==> src/rtl/pwm_audio_decoder.sv <==
// pwm_audio_decoder: measures high time and period of each PWM frame on sin; define PWM_DEC_AVG_EN to publish a 4-frame running mean
module pwm_audio_decoder #(
    parameter int CNT_W   = 20,
    parameter int MAX_CNT = 1_000_000
) (
    input  logic             clk,
    input  logic             rst,
    input  logic             sin,
    output logic [CNT_W-1:0] high_cnt,
    output logic [CNT_W-1:0] period_cnt,
    output logic             valid,
    output logic             timeout
);
    typedef enum logic [1:0] {IDLE, HIGH, LOW} state_t;
    localparam logic [CNT_W-1:0] LP_MAX = CNT_W'(MAX_CNT);
    state_t           r_state, w_next;
    logic             r_s1, r_s2, r_s3;
    logic [CNT_W-1:0] r_cnt, r_h_tmp;
    logic             w_rise, w_fall, w_sat, w_done, w_to, w_pub;
    logic [CNT_W-1:0] w_high, w_period;
    assign w_rise = r_s2 & ~r_s3;
    assign w_fall = ~r_s2 & r_s3;
    assign w_sat  = r_cnt == LP_MAX;
    assign w_done = (r_state == LOW) && w_rise;
    assign w_to   = (r_state != IDLE) && (w_next == IDLE);
    // two-stage synchronizer plus one delay stage for edge detection
    always_ff @(posedge clk or posedge rst) begin
        if (rst) {r_s1, r_s2, r_s3} <= 3'b000;
        else     {r_s1, r_s2, r_s3} <= {sin, r_s1, r_s2};
    end
    // state register
    always_ff @(posedge clk or posedge rst) begin
        if (rst) r_state <= IDLE;
        else     r_state <= w_next;
    end
    // next state: edges take priority over saturation, saturation drops back to IDLE
    always_comb begin
        w_next = r_state;
        unique case (r_state)
            IDLE:    w_next = w_rise ? HIGH : IDLE;
            HIGH:    w_next = w_fall ? LOW : (w_sat ? IDLE : HIGH);
            LOW:     w_next = w_rise ? HIGH : (w_sat ? IDLE : LOW);
            default: w_next = IDLE;
        endcase
    end
    // frame counter: cleared in IDLE, reloaded to 1 on every rise, saturating at MAX_CNT
    always_ff @(posedge clk or posedge rst) begin
        if (rst)                  r_cnt <= '0;
        else if (w_next == IDLE)  r_cnt <= '0;
        else if (w_rise)          r_cnt <= CNT_W'(1);
        else if (!w_sat)          r_cnt <= r_cnt + CNT_W'(1);
    end
    // high time is captured at the falling edge and published at the closing rise
    always_ff @(posedge clk or posedge rst) begin
        if (rst)                             r_h_tmp <= '0;
        else if (r_state == HIGH && w_fall)  r_h_tmp <= r_cnt;
    end
`ifdef PWM_DEC_AVG_EN
    logic [CNT_W-1:0] r_hh [3];
    logic [CNT_W-1:0] r_ph [3];
    logic [1:0]       r_fill;
    assign w_pub    = w_done && (r_fill == 2'd3);
    assign w_high   = CNT_W'(({2'b00, r_h_tmp} + {2'b00, r_hh[0]} + {2'b00, r_hh[1]} + {2'b00, r_hh[2]}) >> 2);
    assign w_period = CNT_W'(({2'b00, r_cnt} + {2'b00, r_ph[0]} + {2'b00, r_ph[1]} + {2'b00, r_ph[2]}) >> 2);
    // history of the three previous frames; fill count restarts after a timeout
    always_ff @(posedge clk or posedge rst) begin
        if (rst) begin
            r_hh   <= '{default: '0};
            r_ph   <= '{default: '0};
            r_fill <= 2'd0;
        end else if (w_to) begin
            r_fill <= 2'd0;
        end else if (w_done) begin
            r_hh   <= '{r_h_tmp, r_hh[0], r_hh[1]};
            r_ph   <= '{r_cnt, r_ph[0], r_ph[1]};
            r_fill <= (r_fill == 2'd3) ? 2'd3 : r_fill + 2'd1;
        end
    end
`else
    assign w_pub    = w_done;
    assign w_high   = r_h_tmp;
    assign w_period = r_cnt;
`endif
    // published results, one-cycle strobe and sticky timeout
    always_ff @(posedge clk or posedge rst) begin
        if (rst) begin
            high_cnt   <= '0;
            period_cnt <= '0;
            valid      <= 1'b0;
            timeout    <= 1'b0;
        end else begin
            valid <= w_pub;
            if (w_pub) begin
                high_cnt   <= w_high;
                period_cnt <= w_period;
            end
            timeout <= w_to ? 1'b1 : (w_pub ? 1'b0 : timeout);
        end
    end
endmodule

==> config.mk <==
export PLATFORM = ihp-sg13g2
export DESIGN_NAME = pwm_audio_decoder
export DESIGN_NICKNAME = d
export VERILOG_FILES = /design/src/rtl/pwm_audio_decoder.sv
export SDC_FILE = /design/constraint.sdc
export NUM_CORES = 1
export LEC_CHECK = 0
export BUFFER_PORTS_ARGS = -buffer_cell sg13g2_buf_2
export CELL_PAD_IN_SITES_DETAIL_PLACEMENT = 0
export CELL_PAD_IN_SITES_GLOBAL_PLACEMENT = 2
export CORE_MARGIN = 18
export CORE_UTILIZATION = 28
export CTS_CLUSTER_SIZE = 8
export DETAILED_ROUTE_END_ITERATION = 10
export GPL_TIMING_DRIVEN = 1
export PLACE_DENSITY_LB_ADDON = 0.3
export SYNTH_ARGS = -nofsm -noshare
export SYNTH_HDL_FRONTEND = slang
export SYNTH_SLANG_ARGS = --single-unit
==> constraint.sdc <==
create_clock -name clk -period 2.95 [get_ports clk]
set_input_delay 0.885 -clock clk [delete_from_list [all_inputs] [get_ports clk]]
set_output_delay 0.885 -clock clk [all_outputs]
set_load 0.05 [all_outputs]
After elaboration in Yosys (flattened, before gate mapping)
Index checks and enable logic that the tools add are counted.
W data, S select, Z words.
{ "op_classes": {"bitwise": 4, "eq_ne": 4, "muxes": 11, "addsub": 1, "n_reduce_logical": 7} }
{ "op_table": {"columns": ["op", "count"], "rows": [
  ["$mux W20", 3],
  ["$add A20 B1 Y20 const B", 1],
  ["$eq A20 B20 Y1 const B", 1],
  ["$mux W2", 3],
  ["$pmux W2 S3", 1],
  ["$logic_not A2 Y1", 2],
  ["$mux W1", 4],
  ["$reduce_bool A2 Y1", 2],
  ["$logic_and A1 B1 Y1", 3],
  ["$ne A3 B2 Y1 const B", 1],
  ["$and A1 B1 Y1", 2],
  ["$eq A2 B1 Y1 const B", 1],
  ["$eq A2 B2 Y1 const B", 1],
  ["$not A1 Y1", 2]
]} }
{ "totals": {"ff_bits": 87, "elab_cells": 37} }

Longest topological paths before layout
Gate-level depths: netlist (run 1).
{ "depth": {"ltp_word": 7, "ltp_mapped": 7, "mapped_depth_nobuf": 5} }

Least setup slack after synthesis (run 1)
Ideal clock, no wire load.
{ "synth_timing": {"path_kind": "register -> register", "from": "register r_cnt[1]", "to": "register r_cnt[1]", "slack_ns": 1.755, "n_path_buf": 1, "t_required_ns": 2.831, "stages_incl_launch_ff": 7, "t_arrival_ns": 1.076, "period_less_slack_ns": 1.195, "cell_sequence": "dfrbpq_1 -> nor4_2 -> nand4_1 -> or4_1 -> a21oi_2 -> buf_8 -> nor2_1"} }
{ "synth_between": {"elab_chain_cells": 6, "word_cells_on_any_way": 12, "classes_between": "add/sub: 1; eq/ne: 2; mux: 8; reduce/logical: 1"} }
{ "synth_rtl": {"columns": ["item", "line", "text"], "rows": [
  ["start, declared", "18", "logic [CNT_W-1:0] r_cnt, r_h_tmp;"],
  ["start signal, assigned", "51", "else if (!w_sat) r_cnt <= r_cnt + CNT_W'(1);"],
  ["parallel branches: the longest is 6 deep, another holds $add A20 B1 Y20", null, null]
]} }
Several ways; the timed one is not identified. The select of a mux whose other input is x is not followed.
A chain may end at the register's enable or synchronous reset.

Final worst setup path (run 1)
{ "layout_timing": {"from": "register r_cnt[1]", "to": "register r_cnt[11]"} }
Same word-level chain as after synthesis.

==> results of run 1 <==
==> layout make-up <==
class	count	area share [%]
Clock buffer	17	9.60
Clock inverter	9	0.627
Inverter	7	0.488
Multi-Input combinational cell	165	27.1
Sequential cell	87	54.6
Timing Repair Buffer	70	7.60
==> per-layer routing <==
layer   routed length (um)  vias to the layer above
Metal3                4840                       10
Metal1                   -                     1172
Metal2                5850                      961
Metal5                   0                        -
Metal4                  67                        0
==> cell usage after synthesis, drive strengths merged <==
library cell  count  share of area, %
a21oi             2              0.36
a221oi            1              0.22
a22oi             1              0.17
and2              3              0.42
and3              3              0.59
and4              4              0.89
buf              10               1.4
dfrbpq           87                66
inv               7              0.59
mux2             57                16
nand2            16               1.8
nand2b            3              0.42
nand3             6              0.84
nand3b            1              0.20
nand4             5              0.84
nor2             31               3.5
nor3              3              0.42
nor4              3              0.67
o21ai             6              0.84
or4               1              0.22
xnor2            10               2.2
xor2              9               2.0
==> cell families after synthesis <==
| logic type | Yosys count | synth area share [%] |
|---|---|---|
| buffers and inverters | 17 | 1.98 |
| xor gates and xnor gates | 19 | 4.24 |
| and+or+nand+nor | 79 | 10.8 |
| muxes | 57 | 15.9 |
| AOI/OAI and AO/OA | 10 | 1.59 |
| DFF | 87 | 65.5 |
==> worst register-to-register path, delay by kind of cell (launching register included) <==
| kind | cells | stage delay (ns) |
|---|---|---|
| AOI/OAI and AO/OA | 1 | 0.13 |
| buffers and inverters | 2 | 0.40 |
| DFF | 1 | 0.24 |
| and+or+nand+nor | 4 | 0.73 |
==> cells in the final DEF (no fill, tap or decap) <==
cell type,n
buf_8,1
o21ai_1,6
mux2_1,57
a221oi_1,1
a21oi_1,1
and4_1,4
dfrbpq_1,87
nand4_1,5
buf_1,23
xnor2_1,10
buf_2,47
xor2_1,9
nand3_1,6
nor4_2,1
nor4_1,2
buf_16,16
inv_1,16
nand2b_1,3
a21oi_2,1
nor2_2,1
nor2_1,30
nand2_1,16
and3_1,3
or4_1,1
and2_1,3
a22oi_1,1
nor3_1,3
nand3b_1,1
==> worst max-delay path by stage <==
stage / start / to / slack [ns] / cells after the start
4_1_cts: r_cnt[1] / r_cnt[14] / 1.29 / 7
5_1_grt: r_cnt[1] / r_cnt[11] / 1.17 / 7
3_5_place_dp: rst / r_cnt[17] / 1.03 / 5
2_1_floorplan: rst / high_cnt[0] / 0.35 / 1
6_report: r_cnt[1] / r_cnt[11] / 1.34 / 7
3_3_place_gp: rst / r_cnt[16] / 1.05 / 5
==> power by group through the flow <==
| stage | sequential [mW] | combinational (mW) | clock, mW |
|---|---|---|---|
| 3_3_place_gp | 1.78 | 0.325 | 0 |
| 3_5_place_dp | 1.78 | 0.324 | 0 |
| 2_1_floorplan | 1.82 | 0.196 | 0 |
| 5_1_grt | 1.77 | 0.349 | 1.25 |
| 4_1_cts | 1.76 | 0.327 | 1.20 |
| 6_report | 1.76 | 0.320 | 1.18 |
==> flip-flops by register name (all words and copies together) (netlist names) <==
register	cells
high_cnt	20
period_cnt	20
r_cnt	20
r_h_tmp	20
r_s1	1
r_s2	1
r_s3	1
r_state	2
timeout	1
valid	1
==> per-stage QoR <==
stage	setup slack (ns)	total power [mW]
floorplan	0.352	2.02
global placement	1.05	2.10
detailed placement	1.03	2.10
CTS	1.29	3.29
global route	1.17	3.37
finish	1.34	3.26
==> results.md, run 1 <==
- 0 antenna diodes ended up in the layout.
- The critical path class is reg2reg.
- The total number of placement rows is 40.
- The worst hold path terminates at r_s2.
- The post-CTS setup-driven buffer insertion count is 0.
- The share of cells above drive strength 1 is 18.9%.
- The clock latency at the later pin of the worst-skew pair is 0.30 ns.
- The endpoint required time on the critical path is 3.12 ns.
- In this run the remaining antenna-violating nets after routing total 0.
- The critical path startpoint category is a flip-flop.
- The average instance in the mapped netlist occupies 24.2 um2.
- The checks that failed: max-fanout violations.
- In this run, post-CTS repair resized a total of 0 instances.
- The peak per-stage delay on the critical path is 0.30 ns.
- In this run the critical register-to-register path is captured at r_cnt[11].
- The warning count from the yosys run is 1.
- Among the stages of the critical path, the cell type that occurs most often is buf_1.
- Across the routed clock network, the largest skew measured is 0.00716 ns.
- Of the total power, the share spent switching nets is 18.4%.
- The count of buffering cells on the critical path with inverters included is 2.
- The sequential element share of the synthesized area is 65.5%.
- The flow ran to the end, but the final reports show violations.
- The cell-internal power is 2.66 mW.
- In this run, synthesis produced a sequential element count of 87.
- The floorplan step set the die height to 188 um.
- The signal on the critical path passes through nor4_2 -> nand4_1 -> or4_1 -> a21oi_2 -> buf_1 -> buf_1 -> nor2_1.
- The post-synthesis cell count is 269.
- The critical-path cell with the highest stage delay is or4_1.
- The cell type group with the largest total delay on the critical path is simple AND/OR/NAND/NOR gates.
- After detailed placement, the design holds a cell count of 329.
- Across all layers, the routed design uses 2,143 vias.
- The clock transition at the registers of the reported paths is 0.03 ns.
- For this design the static power due to leakage is 996 nW.
- Clock tree synthesis selected as its root buffer the cell buf_8.
- After floorplanning, the core was sized to cover 0.0230 mm2.
- Global routing consumed, on the Metal3 layer, 7.00% of the routing resources.
- The final number of max-transition violations is 0.
- The share of total power dissipated in the clock network is 36.2%.
- Hold is met by 0.206 ns.
- The placer's final routability congestion estimate is 0.469.
- Of all nets on the critical path, the largest fanout is 8.
- Using the TritonRoute via totals, the vias-per-cell ratio works out to 6.04.
- The number of max-fanout violations in the final report is 1.
- The initial antenna violation count is 0.
- The netlist area before placement is 0.00651 mm2.
- The number of ports placed on the die boundary is 45.
- The final hold violation count came to 0.
- Measured in cells, the most critical reg-to-reg path has a length of 7.
- The number of global-route vias before repair is 2,381.
- Across the placement rows, the number of tap cells is 0.
- After detailed routing, the average wire length per cell comes to 30.3 um.
- The area used by multi-input combinational logic is 0.00212 mm2.
- The final non-filler cell total is 355.
- The measured slew at the worst slew-check pin is 0.365 ns.
- The chip width is 188 um.
- The layout has 1,464 filler cells.
- Sequential cells account for 54.0% of the total power.
- The register-to-register setup slack is 1.34 ns.
- The number of library cell types mapped by synthesis is 27.
- The cell depth of the worst hold path is 0.
- The number of clock buffers inserted by TritonCTS is 17.
- Counting every sink on the clock net gives 87.
- Static timing analysis puts the maximum clock frequency at 620 MHz.
- The area added between synthesis and finish is 20.0%.
- The global-route layer with the greatest usage is Metal2.
- The count of hold buffers inserted by post-cts repair is 0.
- Once the floorplan was initialized, standard cells occupied 28.3% of the core.
- In this run the most critical hold path is launched from r_s1.
- After global routing the overflow that remains totals 0.
- The Metal2 layer usage reported by global route is 11.0%.
- In the final layout, flip-flops and latches occupy 0.00426 mm2.
- The worst pin sits at a relative slew slack of 85.4%.
- The die outline area is 0.0355 mm2.
- The power density over the cells is 418 mW/mm2.
- Global routing used 0% of the available Metal4 tracks.
- The tool flagged a number of max-cap violations equal to 0.
- The maximum clock insertion buffer count is 2.
- The final layout net count is 351.
- The setup-violating endpoint count in the final report is 0.
- The total non-filler cell area in the finished layout is 0.00781 mm2.
- Input and output buffers added on the ports amount to 44.
- The remaining design rule violation count is 0.
- The worst hold-check path type is reg2reg.
- The clock tree from TritonCTS is done.
- The total routed wirelength is 10,800 um.
- The maximum number of pins on one net before global-route repair is 17.
- The number of DRC violations after detailed-routing iteration 0 is 84.
- Summing all placed instances gives a cell area of 0.00701 mm2.
- The global-route usage over all layers is 4.38%.
- Setup repair after global routing left no endpoint under its margin.
- The number of detailed-route iterations in the first pass is 4.
- The setup TNS after final layout is 0 ns.
- CTS built an H-tree with a depth of 4.
- The detailed placement HPWL is 8090 um.
- The part of the cycle the worst path needs is 54.7%.
- The arrival time of the worst setup path is 1.79 ns.
- The post-route minimum period is 1.61 ns.
- Measured on the finished design, the core utilization comes to 33.9%.
- Synthesis produced a netlist with a net count of 272.
- The startpoint of the most critical register-to-register path is r_cnt[1].
- The first global-routing pass estimated 17,200 um of wire.
- The type of element capturing the critical path is a flip-flop.
- The fraction of power consumed by combinational cells is 9.8%.
- VDD sags by at most 4.73 mV.
- The analysis attributes to net switching a power of 0.599 mW.
(Power assumes the default switching activity.)
==> run 2: changes to the inputs <==
- clock period: 2.95 -> 1.5 ns (I/O delays scaled with it)
==> results.md, run 2 (same netlist as run 1, synthesis figures left out) <==
- Global routing used 4.38% of the available tracks.
- The total length of routed Metal3 wires is 5220 um.
- The total routed wirelength is 11,000 um.
- Setup repair after global routing left no endpoint under its margin.
- The first-pass GRT wire length is 17,200 um.
- The cell depth of the worst hold path is 0.
- The cell chosen for the clock root is buf_8.
- In the layout the commonest cells are 87 x dfrbpq_1, 57 x mux2_1, 54 x buf_2.
- The leading cell type in the layout, fill and taps excluded is dfrbpq_1.
- The worst register-to-register path has a setup slack of 0.15 ns.
- The maximum achievable frequency is 742 MHz.
- The post-CTS setup-driven buffer insertion count is 0.
- The critical-path cell with the highest stage delay is or4_1.
- The number of fillers in the final layout is 1,455.
- The startpoint identified for the worst register-to-register timing path is r_cnt[3].
- The type of element capturing the critical path is a flip-flop.
- The peak per-stage delay on the critical path is 0.28 ns.
- The placer's final routability congestion estimate is 0.469.
- The routed via count divided by cell count is 6.02.
- The terminating pin of the worst hold path is r_s2.
- For this configuration, the core starts out at a cell density of 28.3%.
- The maximum clock insertion buffer count is 2.
- The peak supply drop is 4.11 mV.
- The initial antenna violation count is 0.
- In the routed design, unresolved DRC markers number 0.
- Measured along the x axis, the die boundary spans 188 um.
- The count of buffers added on input and output ports is 44.
- For the worst flop-to-flop path, the logic depth is 6.
- The number of routed nets with antenna violations is 0.
- The worst hold path begins at r_s1.
- The clock latency at the later pin of the worst-skew pair is 0.29 ns.
- The setup-violating endpoint count in the final report is 0.
- The worst clock skew is 0.00293 ns.
- The number of antenna diodes is 0.
- Across the run, the number of max-cap violations was 0.
- Traced cell by cell, the critical path runs through nor4_2 -> nand4_1 -> or4_1 -> a21oi_2 -> buf_2 -> nor2_1.
- The setup TNS after final layout is 0 ns.
- The number of cells after detailed placement is 338.
- The number of detailed-route iterations in the first pass is 4.
- The number of clock sinks is 87.
- The detailed placement HPWL is 8140 um.
- Power spread over the standard cell area amounts to 815 mW/mm2.
- The number of ports placed on the die boundary is 45.
- The setup path with the least slack is of type reg2reg.
- The H-tree generated during clock tree synthesis spans 4 levels.
- The via count is 2,193.
- Final hold analysis gives a worst-case slack of 0.205 ns.
- The final hold violation count came to 0.
- After clock tree synthesis, the flow added hold-fix buffers numbering 0.
- The floorplan has 40 rows.
- The detailed router finished its first iteration with 77 violations.
- The number of global-route vias before repair is 2,466.
- The maximum number of pins on one net before global-route repair is 17.
- The total overflow left after global routing is 0.
- The cell leakage power is 992 nW.
- The share of cells above drive strength 1 is 21.2%.
- The per-cell routed wire length is 30.2 um.
- The total routed wire length on the Metal2 layer is 5720 um.
- The number of max-fanout violations in the final report was 1.
- The final layout contains 360 nets.
- The total non-filler cell area in the finished layout is 0.00790 mm2.
- The part of the cycle the worst path needs is 89.9%.
- Headroom to the max-slew limit came out at 87.0%.
- The placed instances occupy a cell area of 0.00710 mm2.
- The run finished, with violations left.
- The routed design could run at a clock period as short as 1.35 ns.
- In this run the critical register-to-register path is captured at r_cnt[9].
- The share of the core filled with cells in the final layout is 34.3%.
- The die outline area is 0.0355 mm2.
- The routed length on Metal4 is 43 um.
- Of all nets on the critical path, the largest fanout is 8.
- In this run the worst hold path is classified as reg2reg.
- The final number of max-transition violations is 0.
- The number of clock buffers inserted by TritonCTS is 17.
- Tap insertion was completed with 0 tapcells.
- The endpoint required time on the critical path is 1.68 ns.
- STA classifies the critical path startpoint as a flip-flop.
- Clock-pin slew was measured on the worst setup and hold paths at 0.03 ns.
- The area growth from synthesis to layout is 21.4%.
- The arrival time of the worst setup path is 1.52 ns.
- TritonCTS built the clock tree.
- After the flow finishes, the layout carries non-filler instances totaling 364.
- After floorplanning, the core was sized to cover 0.0230 mm2.
- The die height is 188 um.
- The final reports fail on max-fanout violations.
- Post-CTS repair changed the size of 0 cells.
- The measured slew at the worst slew-check pin is 0.326 ns.
## run 2: cell types whose count changed in the layout (fill, tap and decap cells not counted), sizes merged
cell,previous run,this run
buf,87,96
## run 2: per-stage QoR
stage               setup slack, ns  total power [mW]
floorplan                    0.0835              3.97
global placement              0.195              4.14
detailed placement            0.170              4.14
CTS                           0.136              6.51
global route                 0.0456              6.65
finish                        0.152              6.44
## run 2: worst max-delay path by stage
stage / from / endpoint / cells after the start
after global placement: r_cnt[3] / r_cnt[11] / 6
final: r_cnt[3] / r_cnt[9] / 6
after floorplan: rst / high_cnt[0] / 1
after detailed placement: r_cnt[3] / r_cnt[9] / 6
after CTS: r_cnt[3] / r_cnt[9] / 6
after global routing: r_cnt[3] / r_cnt[9] / 6
## run 2: final cells by class
| type | instances | area [um2] | share of cell area (%) |
|---|---|---|---|
| Inverter | 7 | 39.9 | 0.505 |
| Timing Repair Buffer | 79 | 686 | 8.68 |
| Sequential cell | 87 | 4260 | 53.9 |
| Clock buffer | 17 | 749 | 9.48 |
| Clock inverter | 9 | 49.0 | 0.620 |
| Multi-Input combinational cell | 165 | 2120 | 26.8 |
## run 2: critical path, delay by kind of cell, from the launching register on
family          cells  cell delay, ns
compound gates      1            0.17
buf+inv             1            0.17
flops               1            0.22
simple gates        4            0.67
## run 2: where the power goes
| part | switching, mW | total [mW] | internal [mW] |
|---|---|---|---|
| registers | 0.0691 | 3.44 | 3.37 |
| clock network | 0.726 | 2.34 | 1.61 |
| logic | 0.393 | 0.659 | 0.266 |
## run 2: per-layer routing
layer / vias to the layer above / track usage (%) / share of wire [%]
Metal1: 1181 / - / -
Metal2: 994 / 10.2 / 52
Metal3: 18 / 7.56 / 48
Metal4: 0 / 0 / 0.39
Metal5: - / 0 / 0
==> run 3: changes to the inputs <==
- CORE_UTILIZATION: 28 -> 42
==> results.md, run 3 (same netlist as run 1, synthesis figures left out) <==
- The flow ran to the end, but the final reports show violations.
- The final reports fail on max-fanout violations.
- The max-cap violation count is 0.
- The area added between synthesis and finish is 16.2%.
- Measured on the finished design, the core utilization comes to 50.5%.
- Summed over all layers, the routed wires come to 10,300 um.
- The worst clock skew is 0.00527 ns.
- The final layout net count is 361.
- The clock transition at the registers of the reported paths is 0.04 ns.
- The maximum clock insertion buffer count is 2.
- The arrival time of the worst setup path is 1.60 ns.
- The setup-violating endpoint count in the final report is 0.
- The H-tree was split into 4 levels.
- The highest net fanout along the worst path is 7.
- The critical path class is reg2reg.
- Dividing the detail-routed via count by the number of cells gives 6.01.
- The starting density of the core is 43.4%.
- The number of clock buffers inserted by TritonCTS is 17.
- For the pin with the worst max-slew slack, the measured transition is 0.325 ns.
- The clock tree from TritonCTS is done.
- The worst path needs 1.38 ns of the cycle, external delays included.
- The global route total overflow is 0.
- The floorplan step defined a die boundary enclosing 0.0257 mm2.
- Detailed placement finished with a half-perimeter wire length of 7600 um.
- The remaining design rule violation count is 0.
- The region available for standard cell placement spans 0.0150 mm2.
- Buffers placed on the I/O ports in this run total 44.
- In the layout the commonest cells are 87 x dfrbpq_1, 57 x mux2_1, 54 x buf_2.
- The placer's final routability congestion estimate is 0.469.
- The part of the cycle the worst path needs is 91.8%.
- The area of placed instances is 0.00709 mm2.
- The global-route usage over all layers is 5.85%.
- The final hold violation count is 0.
- The number of detailed-route iterations in the first pass is 4.
- The count of hold buffers inserted by post-cts repair is 0.
- In this run the horizontal extent of the chip is 160 um.
- The first global-routing pass estimated 16,500 um of wire.
- IR analysis of the VDD net gives a maximum drop of 8.72 mV.
- Adding up every negative setup slack in the final design gives 0 ns.
- The final number of max-transition violations was 0.
- The share of cells above drive strength 1 is 21.1%.
- The number of global-route vias before repair is 2,445.
- The initial antenna violation count was 0.
- For this design, the sink count on the clock tree is 87.
- The type of element capturing the critical path is a flip-flop.
- The overall power after layout is 5.54 mW.
- The number of max-fanout violations in the final report is 1.
- The number of DRC violations after detailed-routing iteration 0 is 136.
- The cell chosen for the clock root is buf_4.
- Power spread over the standard cell area amounts to 732 mW/mm2.
- The die height is 160 um.
- The later pin in the worst-skew pair is clocked with a latency of 0.34 ns.
- The endpoint required time on the critical path is 1.72 ns.
- The maximum number of pins on one net before global-route repair is 17.
- The worst hold path belongs to the class in2reg.
- After floorplanning, the core was divided into 32 placement rows.
- Among all stages on the critical path, the largest delay is contributed by or4_1.
- In this run the tightest slew margin relative to its limit is 87.0%.
- The finished cells cover 0.00756 mm2.
- The number of antenna diodes in the final layout is 0.
- Walking the worst path, the cells encountered are nor4_2 -> nand4_1 -> or4_1 -> a21oi_2 -> buf_4 -> nor2_1.
- The cell leakage power is 502 nW.
- Detailed routing inserted a total of 2,192 vias.
- The peak per-stage delay on the critical path is 0.28 ns.
- The number of ports placed on the die boundary is 45.
- STA classifies the critical path startpoint as a flip-flop.
- Across all hold checks on the routed design, the worst slack comes to 0.200 ns.
- The per-cell routed wire length is 28.2 um.
- The number of routed nets with antenna violations is 0.
- Static timing analysis puts the maximum clock frequency at 726 MHz.
- The design received a total of 0 well taps at floorplan.
- Leaving out fill and tap cells, the most frequent cell in the layout is dfrbpq_1.
run 3: cell types whose count changed in the layout (fill, tap and decap cells not counted), sizes merged:
| cell | previous run | this run |
|---|---|---|
| buf | 96 | 97 |
run 3: cell type report:
cell class | instances | area (um2)
Clock buffer | 17 | 392
Clock inverter | 9 | 49.0
Fill cell | 849 | 7420
Inverter | 7 | 39.9
Multi-Input combinational cell | 165 | 2120
Sequential cell | 87 | 4260
Timing Repair Buffer | 80 | 702
run 3: per-layer routing:
metal | track usage, % | wire length [um] | vias to the layer above
Metal1 | - | - | 1184
Metal3 | 9.67 | 4710 | 21
Metal5 | 0 | 0 | -
Metal4 | 0.141 | 150 | 0
Metal2 | 14.1 | 5430 | 987
run 3: path summary, 6_finish.rpt:
path	from	to	slack, ns	cells after the start
hold / removal	sin	r_s1	0.20	1
setup / recovery	r_cnt[1]	r_cnt[5]	0.12	6
min in group asynchronous	rst	high_cnt[12]	0.39	2
max in group asynchronous	rst	r_h_tmp[2]	0.73	4
hold reg to reg	r_s1	r_s2	0.20	0
setup reg to reg	r_cnt[1]	r_cnt[5]	0.12	6
run 3: stage by stage:
| step | cells | worst slack (ns) |
|---|---|---|
| after global placement | 335 | 0.168 |
| after floorplan | 269 | 0.0835 |
| after detailed placement | 335 | 0.108 |
| after CTS | 361 | 0.0951 |
| final | 365 | 0.122 |
| after global routing | 365 | -0.00238 |
run 3: what timing repair did:
action | in CTS | in global routing
resized for setup | 0 | 1
setup buffers | 0 | 4
setup endpoints to repair | 0 | 3
run 3: report_power, final:
group | internal, mW | switching (mW)
Clock | 0.822 | 0.580
Combinational | 0.292 | 0.388
Sequential | 3.37 | 0.0867
run 3: worst max-delay path, delay by kind of cell, from the launching register on:
| kind | cells | cell delay, ns |
|---|---|---|
| buffers and inverters | 1 | 0.17 |
| AO/OA/AOI/OAI | 1 | 0.18 |
| AND/OR/NAND/NOR | 4 | 0.69 |
| flip-flops | 1 | 0.23 |
